==> config.mk <==
export PLATFORM = asap7
export DESIGN_NAME = buttfly_pair_feeder
export DESIGN_NICKNAME = d
export VERILOG_FILES = /design/src/rtl/buttfly_pkg.sv /design/src/rtl/buttfly_half_buf.sv /design/src/rtl/buttfly_pair_feeder.sv
export SDC_FILE = /design/constraint.sdc
export NUM_CORES = 1
export LEC_CHECK = 0
export BUFFER_PORTS_ARGS = -buffer_cell BUFx2_ASAP7_75t_R
export CORE_MARGIN = 1
export CORE_UTILIZATION = 54
export CORNER = TC
export CTS_CLUSTER_DIAMETER = 5
export DETAILED_ROUTE_END_ITERATION = 10
export HOLD_SLACK_MARGIN = 15.0
export PLACE_DENSITY = 0.77
export SLEW_MARGIN = 10
export SYNTH_ARGS = -nofsm -noshare
export SYNTH_HDL_FRONTEND = slang
export SYNTH_SLANG_ARGS = --single-unit
export TNS_END_PERCENT = 30
==> constraint.sdc <==
# times in ps, capacitances in fF
create_clock -name clk -period 200 [get_ports clk]
set_input_delay 10 -clock clk [delete_from_list [all_inputs] [get_ports clk]]
set_output_delay 10 -clock clk [all_outputs]
set_load 10 [all_outputs]
==> src/rtl/buttfly_pkg.sv <==
// Shared constants, types and state encoding for the butterfly pair feeder.
package buttfly_pkg;

    localparam int W        = 5;
    localparam int OUT_W    = 8;
    localparam int LOG_HALF = 2;
    localparam int HALF     = 1 << LOG_HALF;

    typedef logic [W-1:0]        sample_t;
    typedef logic [OUT_W-1:0]    result_t;
    typedef logic [LOG_HALF-1:0] idx_t;

    // FILL buffers x[0..HALF-1]; PAIR streams x[HALF..2*HALF-1] against them.
    typedef enum logic [0:0] {
        FILL = 1'b0,
        PAIR = 1'b1
    } feed_state_t;

endpackage

==> src/rtl/buttfly_half_buf.sv <==
// Half-frame sample buffer: one synchronous write port, one combinational
// read port. Contents are deliberately not reset.
module buttfly_half_buf #(
    parameter int W         = buttfly_pkg::W,
    parameter int LOG_DEPTH = buttfly_pkg::LOG_HALF
) (
    input  logic                 clk,
    input  logic                 we,
    input  logic [LOG_DEPTH-1:0] waddr,
    input  logic [W-1:0]         wdata,
    input  logic [LOG_DEPTH-1:0] raddr,
    output logic [W-1:0]         rdata
);

    localparam int DEPTH = 1 << LOG_DEPTH;

    logic [W-1:0] mem [DEPTH];

    // Store each first-half sample at its frame index.
    always_ff @(posedge clk) begin
        if (we) begin
            mem[waddr] <= wdata;
        end
    end

    assign rdata = mem[raddr];

endmodule

==> src/rtl/buttfly_pair_feeder.sv <==
// Streaming front-end for the radix-2 butterfly core. Buffers the first half
// of each frame, then pairs every second-half sample with its stored partner,
// presents the pair to the external combinational core, and registers the
// core result into a valid/ready output stream.
//
// Handshake: a transfer happens on a rising edge where valid && ready; the
// producer holds data stable while valid && !ready, and ready may depend
// combinationally on the far side (s_ready follows m_ready in PAIR).
module buttfly_pair_feeder
    import buttfly_pkg::*;
#(
    parameter int W        = buttfly_pkg::W,
    parameter int OUT_W    = buttfly_pkg::OUT_W,
    parameter int LOG_HALF = buttfly_pkg::LOG_HALF
) (
    input  logic             clk,
    input  logic             rst,
    input  logic             s_valid,
    output logic             s_ready,
    input  logic [W-1:0]     s_data,
    output logic [W-1:0]     bf_a,
    output logic [W-1:0]     bf_b,
    input  logic [OUT_W-1:0] bf_res,
    output logic             m_valid,
    input  logic             m_ready,
    output logic [OUT_W-1:0] m_data,
    output logic             m_last,
    output logic             busy
);

    localparam int HALF_N = 1 << LOG_HALF;
    localparam logic [LOG_HALF-1:0] IDX_LAST = LOG_HALF'(HALF_N - 1);

    feed_state_t         state;
    logic [LOG_HALF-1:0] idx;
    logic [W-1:0]        buf_rdata;
    logic                accept;
    logic                idx_at_last;
    logic                pair_live;

    assign accept      = s_valid && s_ready;
    assign idx_at_last = (idx == IDX_LAST);
    assign pair_live   = (state == PAIR) && s_valid;

    // Input readiness: FILL always takes data; PAIR only when the result slot frees.
    always_comb begin
        s_ready = 1'b1;
        if (state == PAIR) begin
            s_ready = !m_valid || m_ready;
        end
    end

    // Core operands are held at zero unless a live pair is on the bus.
    always_comb begin
        bf_a = '0;
        bf_b = '0;
        if (pair_live) begin
            bf_a = buf_rdata;
            bf_b = s_data;
        end
    end

    assign busy = (state == PAIR) || m_valid;

    buttfly_half_buf #(
        .W         (W),
        .LOG_DEPTH (LOG_HALF)
    ) u_half_buf (
        .clk   (clk),
        .we    (accept && (state == FILL)),
        .waddr (idx),
        .wdata (s_data),
        .raddr (idx),
        .rdata (buf_rdata)
    );

    // Frame sequencing: index advances per accept, phase flips at the half boundary.
    always_ff @(posedge clk) begin
        if (rst) begin
            state <= FILL;
            idx   <= '0;
        end else if (accept) begin
            idx <= idx + 1'b1;
            if (idx_at_last) begin
                state <= (state == FILL) ? PAIR : FILL;
            end
        end
    end

    // Result register: load on a paired accept, otherwise drain on m_ready.
    always_ff @(posedge clk) begin
        if (rst) begin
            m_valid <= 1'b0;
            m_data  <= '0;
            m_last  <= 1'b0;
        end else if (accept && (state == PAIR)) begin
            m_valid <= 1'b1;
            m_data  <= bf_res;
            m_last  <= idx_at_last;
        end else if (m_ready) begin
            m_valid <= 1'b0;
        end
    end

endmodule
==> out/summary.md, run 1 <==
The flow ran to the end, but the final reports show violations. The checks that failed: negative setup slack. Main combinational cell family by area after synthesis: compound AO/OA/AOI/OAI gates. Kind of cell adding the most delay to the critical path: compound AO/OA/AOI/OAI gates.

Fraction of power consumed by sequential logic: 55.8%. In the synthesized netlist, the cells that appear most often are DFFHQNx1_ASAP7_75t_R (35), INVx1_ASAP7_75t_R (29), OA211x2_ASAP7_75t_R (20). Summed over all instances, the cell type with the most area after synthesis is DFFHQNx1_ASAP7_75t_R.

Among all flip-flop cells after synthesis, the most frequent one is DFFHQNx1_ASAP7_75t_R. The CTS H-tree depth came out at 2. Ranked by total cell area, the synthesized netlist is headed by DFFHQNx1_ASAP7_75t_R (43%), OA211x2_ASAP7_75t_R (9.8%), AND3x1_ASAP7_75t_R (6.3%), AO21x1_ASAP7_75t_R (5.9%), INVx1_ASAP7_75t_R (5.4%).

The path class of the tightest hold or removal check is input port to register. The number of nets with antenna violations after routing was 0; the largest net degree at the start of global routing was 21. For the worst voltage drop across the vdd grid, the log shows 0.00351 V. Of the total synthesized cell area, the portion taken by AND, OR, NAND and NOR gates is 22.2%. By startpoint and endpoint, the worst setup path is classified as register to output port. After synthesis, the mean cell area works out to 0.128 um^2.

For the pin with the worst max-slew slack, the measured transition is 67.4 ps. The logs give 35 for the number of clock sinks and 0 for the max capacitance violation total. Root cell of the clock tree: BUFx2_ASAP7_75t_R. The worst register-to-register path begins at state.

Summing the areas of all xor and xnor instances in the mapped netlist gives 0% of the synthesized area. The time the final worst path needs with I/O delays and setup is 249 ps. The count of buffers added on input and output ports is 38. Once the floorplan was initialized, standard cells occupied 55.5% of the core. The standard-cell row count was 24.

The number of filler instances in the final layout is 217. The first-pass iteration count of the detailed router is 3. After floorplanning, the core was sized to cover 42.7 um^2. The maximum net fanout on the critical path was 20. The run gives 39 as the number of top-level pins. The beginning of the worst hold path is m_ready. The first global-routing pass estimated 848 um of wire.

In this run the tightest slew margin relative to its limit is 79.0%. For the aggregate routed wire length, the log shows 525 um. Summed over all layers, the global routing overflow is 0. For this block, the via count after detailed routing is 1978. For this block, the initial DRC count from the detailed router was 16. 0 antenna diodes ended up in the layout. Sequential elements use 43.1% of the synthesized area.

The count of different cell masters after synthesis came out at 24. Of the total power, the share spent switching nets is 28.4%. For the post-synth design cell area, the log shows 23.7 um^2. Clock-pin slew was measured on the worst setup and hold paths at 32 ps. The number of buffers and inverters on the critical path came out at 2. The post-route netlist has 49.0% of its cells at a drive strength greater than 1. Setup total negative slack on the finished layout was measured at -458 ps.

Dividing the detail-routed wire length by the instance count gives 1.71 um. Walking the worst path, the cells encountered are BUFx6f -> NAND2x1 -> OA211x2 -> OA21x2 -> BUFx6f. The reg-to-reg setup timing slack is -16 ps, and the worst setup skew after layout is 4.29 ps. The internal portion of the total power is 359 uW. The power per standard cell area was 15800 nW/um^2. The number of nets handed over by synthesis was 202.

STA puts the critical path data required time at 190 ps. For this run, design rule violations remaining after detail routing come to 0. The final HPWL from detailed placement was 351 um.

Among all cell types in the netlist, the one instantiated most often is DFFHQNx1_ASAP7_75t_R. The delay contributed by the slowest stage of the critical path is 59 ps. By instance count, the cell type seen most on the critical path is BUFx6f_ASAP7_75t_R.

The kind of start point of the critical path was a register. Share of the clock period used by the worst path after layout: 125%. The count of state elements after synthesis was 35; the area of the die was 74.4 um^2. Synthesis handed over a netlist of 185 instances. Summing the areas of all compound-gate instances in the mapped netlist gives 24.1% of the synthesized area. On the critical path, the stage with the largest delay is an instance of DFFHQNx1_ASAP7_75t_R.

The worst setup path is captured at an output port. Summing the areas of all fa, ha and maj instances in the mapped netlist gives 0% of the synthesized area. The number of clock buffers added by TritonCTS is 5. The longest clock path from root to sink contains 2 buffers. The share of the synthesized area in the top cell type is 43.1%. The logic gate share of total power was 24.5%.

The number of global-route vias before repair came out at 1815. In this run the critical register-to-register path is captured at m_data[0]. The fraction of synthesis flops using an asynchronous set or reset pin came out at 0%. After detailed routing, the number of vias per cell comes to 6.44.

The relative area change from synthesis to final layout is 34.3%. The run gives 239 ps as the worst endpoint data arrival time. The final count of pins violating max slew is 0. The logs give 1 for the total number of yosys warnings and 0.0329 uW for the leakage component of the power.

For the worst-skew pair, the clock arrives at the later sink with an insertion delay of 51 ps. Along the worst hold path, the cell count comes to 3. Setup repair after global routing could not meet its margin everywhere.

The setup slack of the critical path after layout is -49.2 ps, and the die extent in x is 8.62 um. The die is 8.62 um tall. The net count of the finished layout is 276. Global routing used 8.88% of the available tracks across all layers. The final number of hold-violating endpoints was 0; the clock network fraction of total power was 19.8%. TritonCTS built the clock tree.

Total power for the finished layout comes to 502 uW. The worst register-to-register path has a depth of 5. The timing-limited maximum frequency was 4.01 GHz. For this design the total switching power over the nets is 142 uW. Setup violations remaining at the end of the flow were counted as 24. The congestion estimate from routability-driven global placement came to 0.514.
==> flip-flops by register name, summed over array words and instances (netlist names), named ones only <==
| name | flops |
|---|---|
| idx | 2 |
| m_data | 8 |
| m_last | 1 |
| m_valid | 1 |
| state | 1 |
| u_half_buf.mem | 20 |
==> worst max-delay path by stage <==
| stage | startpoint | to | slack, ps | depth (start not counted) |
|---|---|---|---|---|
| 2_1_floorplan | m_valid | m_last | 9 | 3 |
| 3_3_place_gp | register | bf_a[4] | 4 | 5 |
| 3_5_place_dp | state | register | -0.5 | 3 |
| 4_1_cts | register | bf_a[4] | -48 | 5 |
| 5_1_grt | register | bf_a[0] | -56 | 5 |
| 6_report | register | bf_a[4] | -49 | 5 |
==> what timing repair did <==
item                       in CTS  in global routing
pin swaps                       2                  1
resized for setup              43                  3
hold endpoints to repair       34                  0
setup endpoints to repair      22                 26
setup buffers                   2                  3
hold buffers                   25                  0
==> power by group through the flow <==
stage,clock network (uW),logic (uW),registers (uW)
finish,99.1,123,280
global route,103,128,281
CTS,99.1,119,280
detailed placement,0,108,289
global placement,0,107,289
floorplan,0,91.2,286
==> placed cells by master, fill, tap and decap left out, types with 2 or more instances in the layout <==
cell type / instances
OA211x2_ASAP7_75t_R: 20
OA21x2_ASAP7_75t_R: 9
AOI21x1_ASAP7_75t_R: 2
DFFHQNx1_ASAP7_75t_R: 34
NOR2x1_ASAP7_75t_R: 6
INVx1_ASAP7_75t_R: 29
NAND2x1_ASAP7_75t_R: 12
AO21x2_ASAP7_75t_R: 4
BUFx2_ASAP7_75t_R: 56
AND4x1_ASAP7_75t_R: 6
BUFx6f_ASAP7_75t_R: 16
AND3x1_ASAP7_75t_R: 15
AO21x1_ASAP7_75t_R: 16
OR4x1_ASAP7_75t_R: 10
BUFx3_ASAP7_75t_R: 10
==> metal layers <==
| metal | up-vias | track usage (%) | wire length, um |
|---|---|---|---|
| M4 | 28 | 3.27 | 44 |
| M2 | 1047 | 16.9 | 181 |
| M3 | 117 | 19.2 | 276 |
| M6 | 0 | 0 | 0 |
| M7 | - | 0 | 0 |
| M5 | 0 | 3.59 | 22 |
| M1 | 786 | - | - |
==> worst min-delay path, delay by kind of cell <==
kind,cells,cell delay (ps)
AO/OA/AOI/OAI,2,56
buffers and inverters,1,19
==> cells by family (layout without fill, tap and decap cells) <==
kind of cell | count (synthesis) | in the layout
AND/OR/NAND/NOR | 56 | 56
AO/OA/AOI/OAI | 53 | 53
buffers and inverters | 41 | 115
flip-flops | 35 | 35
==> metrics by stage <==
| stage | cells | area, um^2 | utilization (%) | setup slack [ps] | hold WS [ps] |
|---|---|---|---|---|---|
| 6_report | 307 | 31.8 | 74.6 | -49.2 | 18.4 |
| 3_5_place_dp | 270 | 27.7 | 65.0 | -0.541 | 33.2 |
| 3_3_place_gp | 270 | 27.7 | 65.0 | 3.74 | 32.4 |
| 2_1_floorplan | 185 | 23.7 | - | 9.31 | 8.11 |
| 5_1_grt | 307 | 31.8 | 74.6 | -56.0 | 16.3 |
| 4_1_cts | 304 | 31.3 | 73.4 | -48.1 | 15.9 |
==> final cells by class <==
cell class	instances	area, um^2	share of cell area, %
sequential	35	10.2	32.1
inverter	31	1.43	4.49
timing repair buffer	77	7.12	22.4
clock buffer	6	0.437	1.37
clock inverter	1	0.0729	0.229
tap	48	1.40	4.40
multi-input combinational	109	11.2	35.0
Note: power is estimated with default switching activity, not from simulation.
==> inputs of run 2 (changes only) <==
BUFFER_PORTS_ARGS = -buffer_cell BUFx3_ASAP7_75t_R   (was -buffer_cell BUFx2_ASAP7_75t_R)
==> run 2 against run 1 <==
- the flow still finishes with violations (negative setup slack)
- maximum frequency rose by 0.21%
- global-route usage fell by 0.45 points
- clock skew barely moved
- sequential power barely moved
- combinational power barely moved
- critical path depth did not move
- cell count fell by 0.33%
- utilization rose by 0.34 points
- power rose by 4.4%
- sequential share of layout area fell by 0.15 points
- clock power rose by 23%
- critical path type unchanged
- largest power group unchanged
==> out/summary.md, run 2 (synthesis results as in run 1) <==
The run finished, with violations left. In the routed layout, each cell is associated on average with a via count of 6.18. In this run the vertical extent of the chip is 8.62 um.

The signal on the critical path passes through BUFx6f -> NAND2x1 -> OA211x2 -> OA21x2 -> BUFx6f. The floorplan step defined a die boundary enclosing 74.4 um^2. STA puts the critical path data required time at 190 ps.

The library cell used most frequently in the layout, excluding fill and tap cells, is DFFHQNx1_ASAP7_75t_R. Class of the tightest hold or removal check: input port to register. For the first-pass GRT wire length, the log shows 820 um.

The tools report the category of the worst setup path capture point as an output port. The tools report the largest net degree at the start of global routing as 21. After the last flow step, the layout net total stands at 274. For this run, the slowest stage of the critical path takes 58 ps. Summed over all nets, the half-perimeter wirelength after detailed placement is 359 um. The die is 8.62 um wide. After routing the design area is 32.0 um^2. Clock-pin slew was measured on the worst setup and hold paths at 30 ps. For the worst-skew pair, the clock arrives at the later sink with an insertion delay of 51 ps. The number of buffer cells added on primary ports is 38, and the first-pass iteration count of the detailed router is 4. Counting tap cells, the placed design contains a total of 269 instances. Maximum net fanout on the critical path: 20. The checks that failed: negative setup slack. Setup repair after global routing could not meet its margin everywhere.

The register with the most flip-flops in the layout has 20 of them. For the standard-cell row count, the log shows 24. Headroom to the max-slew limit came out at 78.2%. Layer with the highest usage after global routing: M3. No sink is reached through more buffers than the 2 on the longest clock path. For this design the ratio of total power to cell area is 16400 nW/um^2. At the end of routability-driven placement, the weighted congestion stood at 0.514. After global routing the overflow that remains totals 0. Power comes to 524 uW.

The TritonCTS buffer count was 5. In the layout the commonest cells are DFFHQNx1_ASAP7_75t_R (34), BUFx3_ASAP7_75t_R (33), BUFx2_ASAP7_75t_R (32). The non-filler instance count after layout was 306; the M3 track utilization from global routing was 17.7%.

The tools report the area taken by flip-flops and latches as 10.2 um^2. For the pin with the worst max-slew slack, the measured transition is 69.8 ps. The run gives 0 as the final number of hold-violating endpoints.

The timing-limited maximum frequency was 4.02 GHz; the total routing resource utilization after global routing was 8.43%. The logs give 0 for the number of nets with antenna violations after routing and 501 um for the aggregate routed wire length. The tools report the setup slack of the critical path after layout as -48.7 ps. Global routing used 3.10% of the available M4 tracks.

The average routed wire per standard cell works out to 1.64 um. For this configuration, the core starts out at a cell density of 55.5%. The library cell appearing most often on the critical path was BUFx6f_ASAP7_75t_R.

Standard cell core area: 42.7 um^2. The global-route M2 utilization was 16.9%; the remaining routing DRC violations was 0. At the placement stage, the worst setup path has a slack of 0.322 ps. The worst setup path is launched from a register.

After detailed placement, the total cell area comes to 28.1 um^2. For the number of top-level pins, the log shows 39. CTS H-tree depth: 2. The setup violation total in the final timing report was 24. The time the final worst path needs with I/O delays and setup is 249 ps. The setup path with the least slack is of type register to output port. The cell at the slowest stage of the critical path was DFFHQNx1_ASAP7_75t_R. The tools report the max capacitance violation total as 0. In the finished design, the share of the clock period the worst path needs comes to 124%.

TritonCTS built the clock tree. Clock tree synthesis selected as its root buffer the cell BUFx2_ASAP7_75t_R. The tools report the area of the multi-input gates as 11.0 um^2. The number of antenna repair diodes came out at 0. Register with the highest flop count: u_half_buf.mem. STA puts the critical path data arrival time at 239 ps. Summing over every cut layer, the via total after detailed routing is 1892. For the number of filler instances in the final layout, the log shows 200. The tools report the number of global-route vias before repair as 1837.

The number of clock sinks came out at 35. The worst-case IR drop observed on VDD is 0.00351 V. Of the cells placed in the final design, the portion with a size suffix greater than 1 is 48.8%.

The relative area change from synthesis to final layout came out at 35.0%. On the final layout, the worst clock skew is 4.32 ps. The logs give 0.0335 uW for the leakage component of the power and 24 for the detailed router's first-iteration violation count.

Worst hold-check slack: 18.1 ps. The largest registers in the layout are u_half_buf.mem (20), m_data (8), idx (2). The final count of pins violating max slew was 0.
==> run 2: cell count changes in the layout (fill, tap and decap cells not counted), sizes merged <==
cell  previous run  this run
INV             32        31
==> run 2: stage by stage <==
step	setup TNS, ps	utilization [%]
finish	-457	74.9
global route	-594	74.9
CTS	-320	74.2
detailed placement	0	65.9
global placement	0	65.9
floorplan	0	-
==> run 2: routing by layer <==
metal / vias to the layer above / part of all wire, % / routed length [um]
M1: 783 / - / -
M2: 959 / 35 / 177
M3: 119 / 51 / 258
M4: 31 / 8.4 / 42
M5: 0 / 4.4 / 22
M6: 0 / 0 / 0
M7: - / 0 / 0
==> run 2: power breakdown <==
group / internal (uW) / total, uW / switching [uW]
registers: 262 / 280 / 18.1
logic: 65.2 / 122 / 56.9
clock network: 56.0 / 122 / 65.7
total: 383 / 524 / 141
==> run 2: worst max-delay path: cells and delay by family (launching register included) <==
kind | cells | cell delay (ps)
AO/OA/AOI/OAI | 2 | 62
buffers and inverters | 2 | 52
flip-flops | 1 | 58
AND/OR/NAND/NOR | 1 | 13
==> run 2: repair_timing <==
item,CTS,global route
setup buffers,3,1
hold buffers,23,2
hold endpoints to repair,34,2
gates cloned,0,0
pin swaps,7,1
resized for setup,30,2
endpoints found under the setup margin,20,34
==> run 2: layout make-up <==
cell class / instances / share of cell area, %
Clock buffer: 8 / 2.23
Inverter: 31 / 4.51
Multi-Input combinational cell: 109 / 34.5
Sequential cell: 35 / 32.0
Tap cell: 48 / 4.38
Timing Repair Buffer: 75 / 22.4
==> run 2: worst paths after layout <==
kind	cells past startpoint	endpoint	startpoint	slack, ps
max	5	bf_a[4]	register	-49
max reg2reg	5	m_data[7]	state	-19
min reg2reg	2	u_half_buf.mem[3][1]	u_half_buf.mem[3][1]	65
min	5	state	rst	18
==> inputs of run 3 (changes only) <==
CORE_MARGIN = 1.2   (was 1)
==> run 3 against run 2 <==
- the flow still finishes with violations (negative setup slack)
- register-to-register slack gained 2 ps
- final area grew 1.8%
- clock power is essentially flat
- non-clock buffer count grew 5
- count of clock-buffer cells in the layout is the same
- largest cell class unchanged
- largest power group unchanged
==> out/summary.md, run 3 (synthesis results as in run 1) <==
TritonCTS built the clock tree. The clock tree synthesis step divided the H-tree into 2 levels. The share of final-layout standard cells stronger than drive strength 1 works out to 50.6%. The floorplan step set the die height to 9.02 um. For the area of the die, the log shows 81.4 um^2.

In this run the clock root is driven by a BUFx2_ASAP7_75t_R. The tool flagged a number of max-cap violations equal to 0. The detailed router finished its first iteration with 45 violations. The checks that failed: negative setup slack. Setup repair after global routing could not meet its margin everywhere.

The largest registers in the layout are u_half_buf.mem (20), m_data (8), idx (2). The worst hold path belongs to the class input port to register. Library cell appearing most often on the critical path: BUFx6f_ASAP7_75t_R. The cell area after placement came out at 28.1 um^2.

The register with the most flip-flops in the layout has 20 of them. Detailed routing inserted a total of 1993 vias. Along the worst hold path, the cell count comes to 4.

After clock tree synthesis, the clock-pin slew on the worst setup and hold paths is 32 ps. Detailed placement finished with a half-perimeter wire length of 387 um. For this run, the slowest stage of the critical path takes 64 ps. For the source-to-sink clock delay at the later pin of the worst-skew pair, the log shows 52 ps. The slew at the pin closest to its max-slew limit is 71.0 ps. Walking the worst path, the cells encountered are BUFx6f -> NAND2x1 -> OA211x2 -> OA21x2 -> BUFx6f. Number of nets with antenna violations after routing: 0. In the layout the commonest cells are DFFHQNx1_ASAP7_75t_R (34), BUFx2_ASAP7_75t_R (34), BUFx3_ASAP7_75t_R (34).

After global routing the overflow that remains totals 0. First-pass iteration count of the detailed router: 2. TritonCTS created 5 clock buffers. The category of the worst setup path capture point is an output port. The analysis attributes to cell leakage a power of 0.0350 uW. Together, buffers and inverters on the worst path number 2.

The aggregate routed wire length is 568 um. Counting every sink on the clock net gives 35. The repair_antennas step left the layout with diodes totalling 0. The per-cell via count in the routed design came out at 6.45. Reg-to-reg setup timing slack: -17 ps.

Dividing the detail-routed wire length by the instance count gives 1.84 um. The run gives 58.4% as the starting utilization of the core area. Global routing used 9.10% of the available tracks.

The worst voltage drop across the vdd grid was 0.00646 V; the standard-cell row count was 23. The run finished, with violations left. The number of filler instances in the final layout was 202; the number of global-route vias before repair was 1942. The number of buffer cells added on primary ports was 38. By startpoint and endpoint, the worst setup path is classified as register to output port. The tools report the net total in the final layout as 279. The final count of pins violating max slew is 0. The share of the clock period used by the worst path after layout was 126%. The die extent in x was 9.02 um.

The worst setup skew after layout is 3.86 ps, and the routability-driven placement congestion ratio is 0.487. Pin placement for this block handled 39 I/O pins. The setup slack of the critical path after layout is -51.7 ps.

The cell at the slowest stage of the critical path was DFFHQNx1_ASAP7_75t_R. The relative area change from synthesis to final layout was 37.4%. Summing all non-filler instances in the final layout gives an area of 32.5 um^2. Broken down by cell family, the worst path's largest delay share belongs to flip-flops. For the remaining routing DRC violations, the log shows 0. The core region is 40.6 um^2. The largest net degree at the start of global routing is 21. The logs give 190 ps for the required time reported for the critical path endpoint and 17.5 ps for the worst hold-check slack.

The final number of hold-violating endpoints was 0; the timing-limited maximum frequency was 3.97 GHz. The worst setup path is launched from a register. The clock passes through at most 2 buffers.

The max-slew headroom at the worst pin is 77.8%, and the path depth of the worst reg2reg path is 5. The number of cells on the critical path works out to 5. u_half_buf.mem holds more flip-flops than any other register. The maximum net fanout on the critical path came out at 10.

The first global-routing pass estimated 920 um of wire. Setup violations remaining at the end of the flow were counted as 25. At the worst endpoint, the arrival time is 242 ps. The time the final worst path needs with I/O delays and setup works out to 252 ps. The power per standard cell area came out at 16300 nW/um^2.
run 3: cell count changes in the layout (fill, tap and decap cells not counted), sizes merged:
cell  change
BUF       +5
run 3: final timing paths:
path | end | start
max | bf_a[2] | register
min | u_half_buf.mem[0][2] | s_data[2]
max reg2reg | m_data[5] | state
min reg2reg | u_half_buf.mem[2][4] | u_half_buf.mem[2][4]
run 3: timing repair:
item,4_1_cts,5_1_grt
hold buffers,26,0
hold endpoints to repair,34,0
setup endpoints to repair,39,45
gates resized for setup,33,5
cloned,0,1
pin swaps,6,2
setup buffers,5,3
run 3: worst reg2reg max path, delay by kind of cell, from the launching register on:
kind,cells,stage delay (ps)
flip-flops,1,81
AO/OA/AOI/OAI,1,36
AND/OR/NAND/NOR,1,35
buffers and inverters,3,63
run 3: final cells by class:
type	instances	area [um^2]	share of cell area, %
Multi-Input combinational cell	109	11.1	34.1
Inverter	31	1.46	4.48
Timing Repair Buffer	80	7.71	23.7
Clock buffer	8	0.714	2.20
Sequential cell	35	10.2	31.4
Tap cell	46	1.34	4.12
run 3: per-layer routing:
layer | global-route usage (%) | vias up | wire (um)
M1 | - | 793 | -
M2 | 16.5 | 1039 | 182
M3 | 20.7 | 138 | 304
M4 | 3.93 | 23 | 57
M5 | 2.91 | 0 | 23
M6 | 0 | 0 | 0
M7 | 0 | - | 0
run 3: per-stage QoR:
step | setup TNS, ps | setup WS [ps] | utilization (%) | total power (uW) | std cells
after floorplan | 0 | 9.31 | - | 377 | 185
final | -525 | -51.7 | 80.2 | 530 | 309
after detailed placement | -84.8 | -5.83 | 69.2 | 399 | 267
after global placement | -1.64 | -0.338 | 69.2 | 396 | 267
after global routing | -702 | -59.9 | 80.2 | 544 | 309
after CTS | -441 | -50.3 | 79.4 | 527 | 306
run 3: power by group:
part	total, uW	switching, uW	internal [uW]
Clock	125	69.0	56.0
Sequential	280	18.4	262
Combinational	125	58.4	66.3
Total	530	146	384
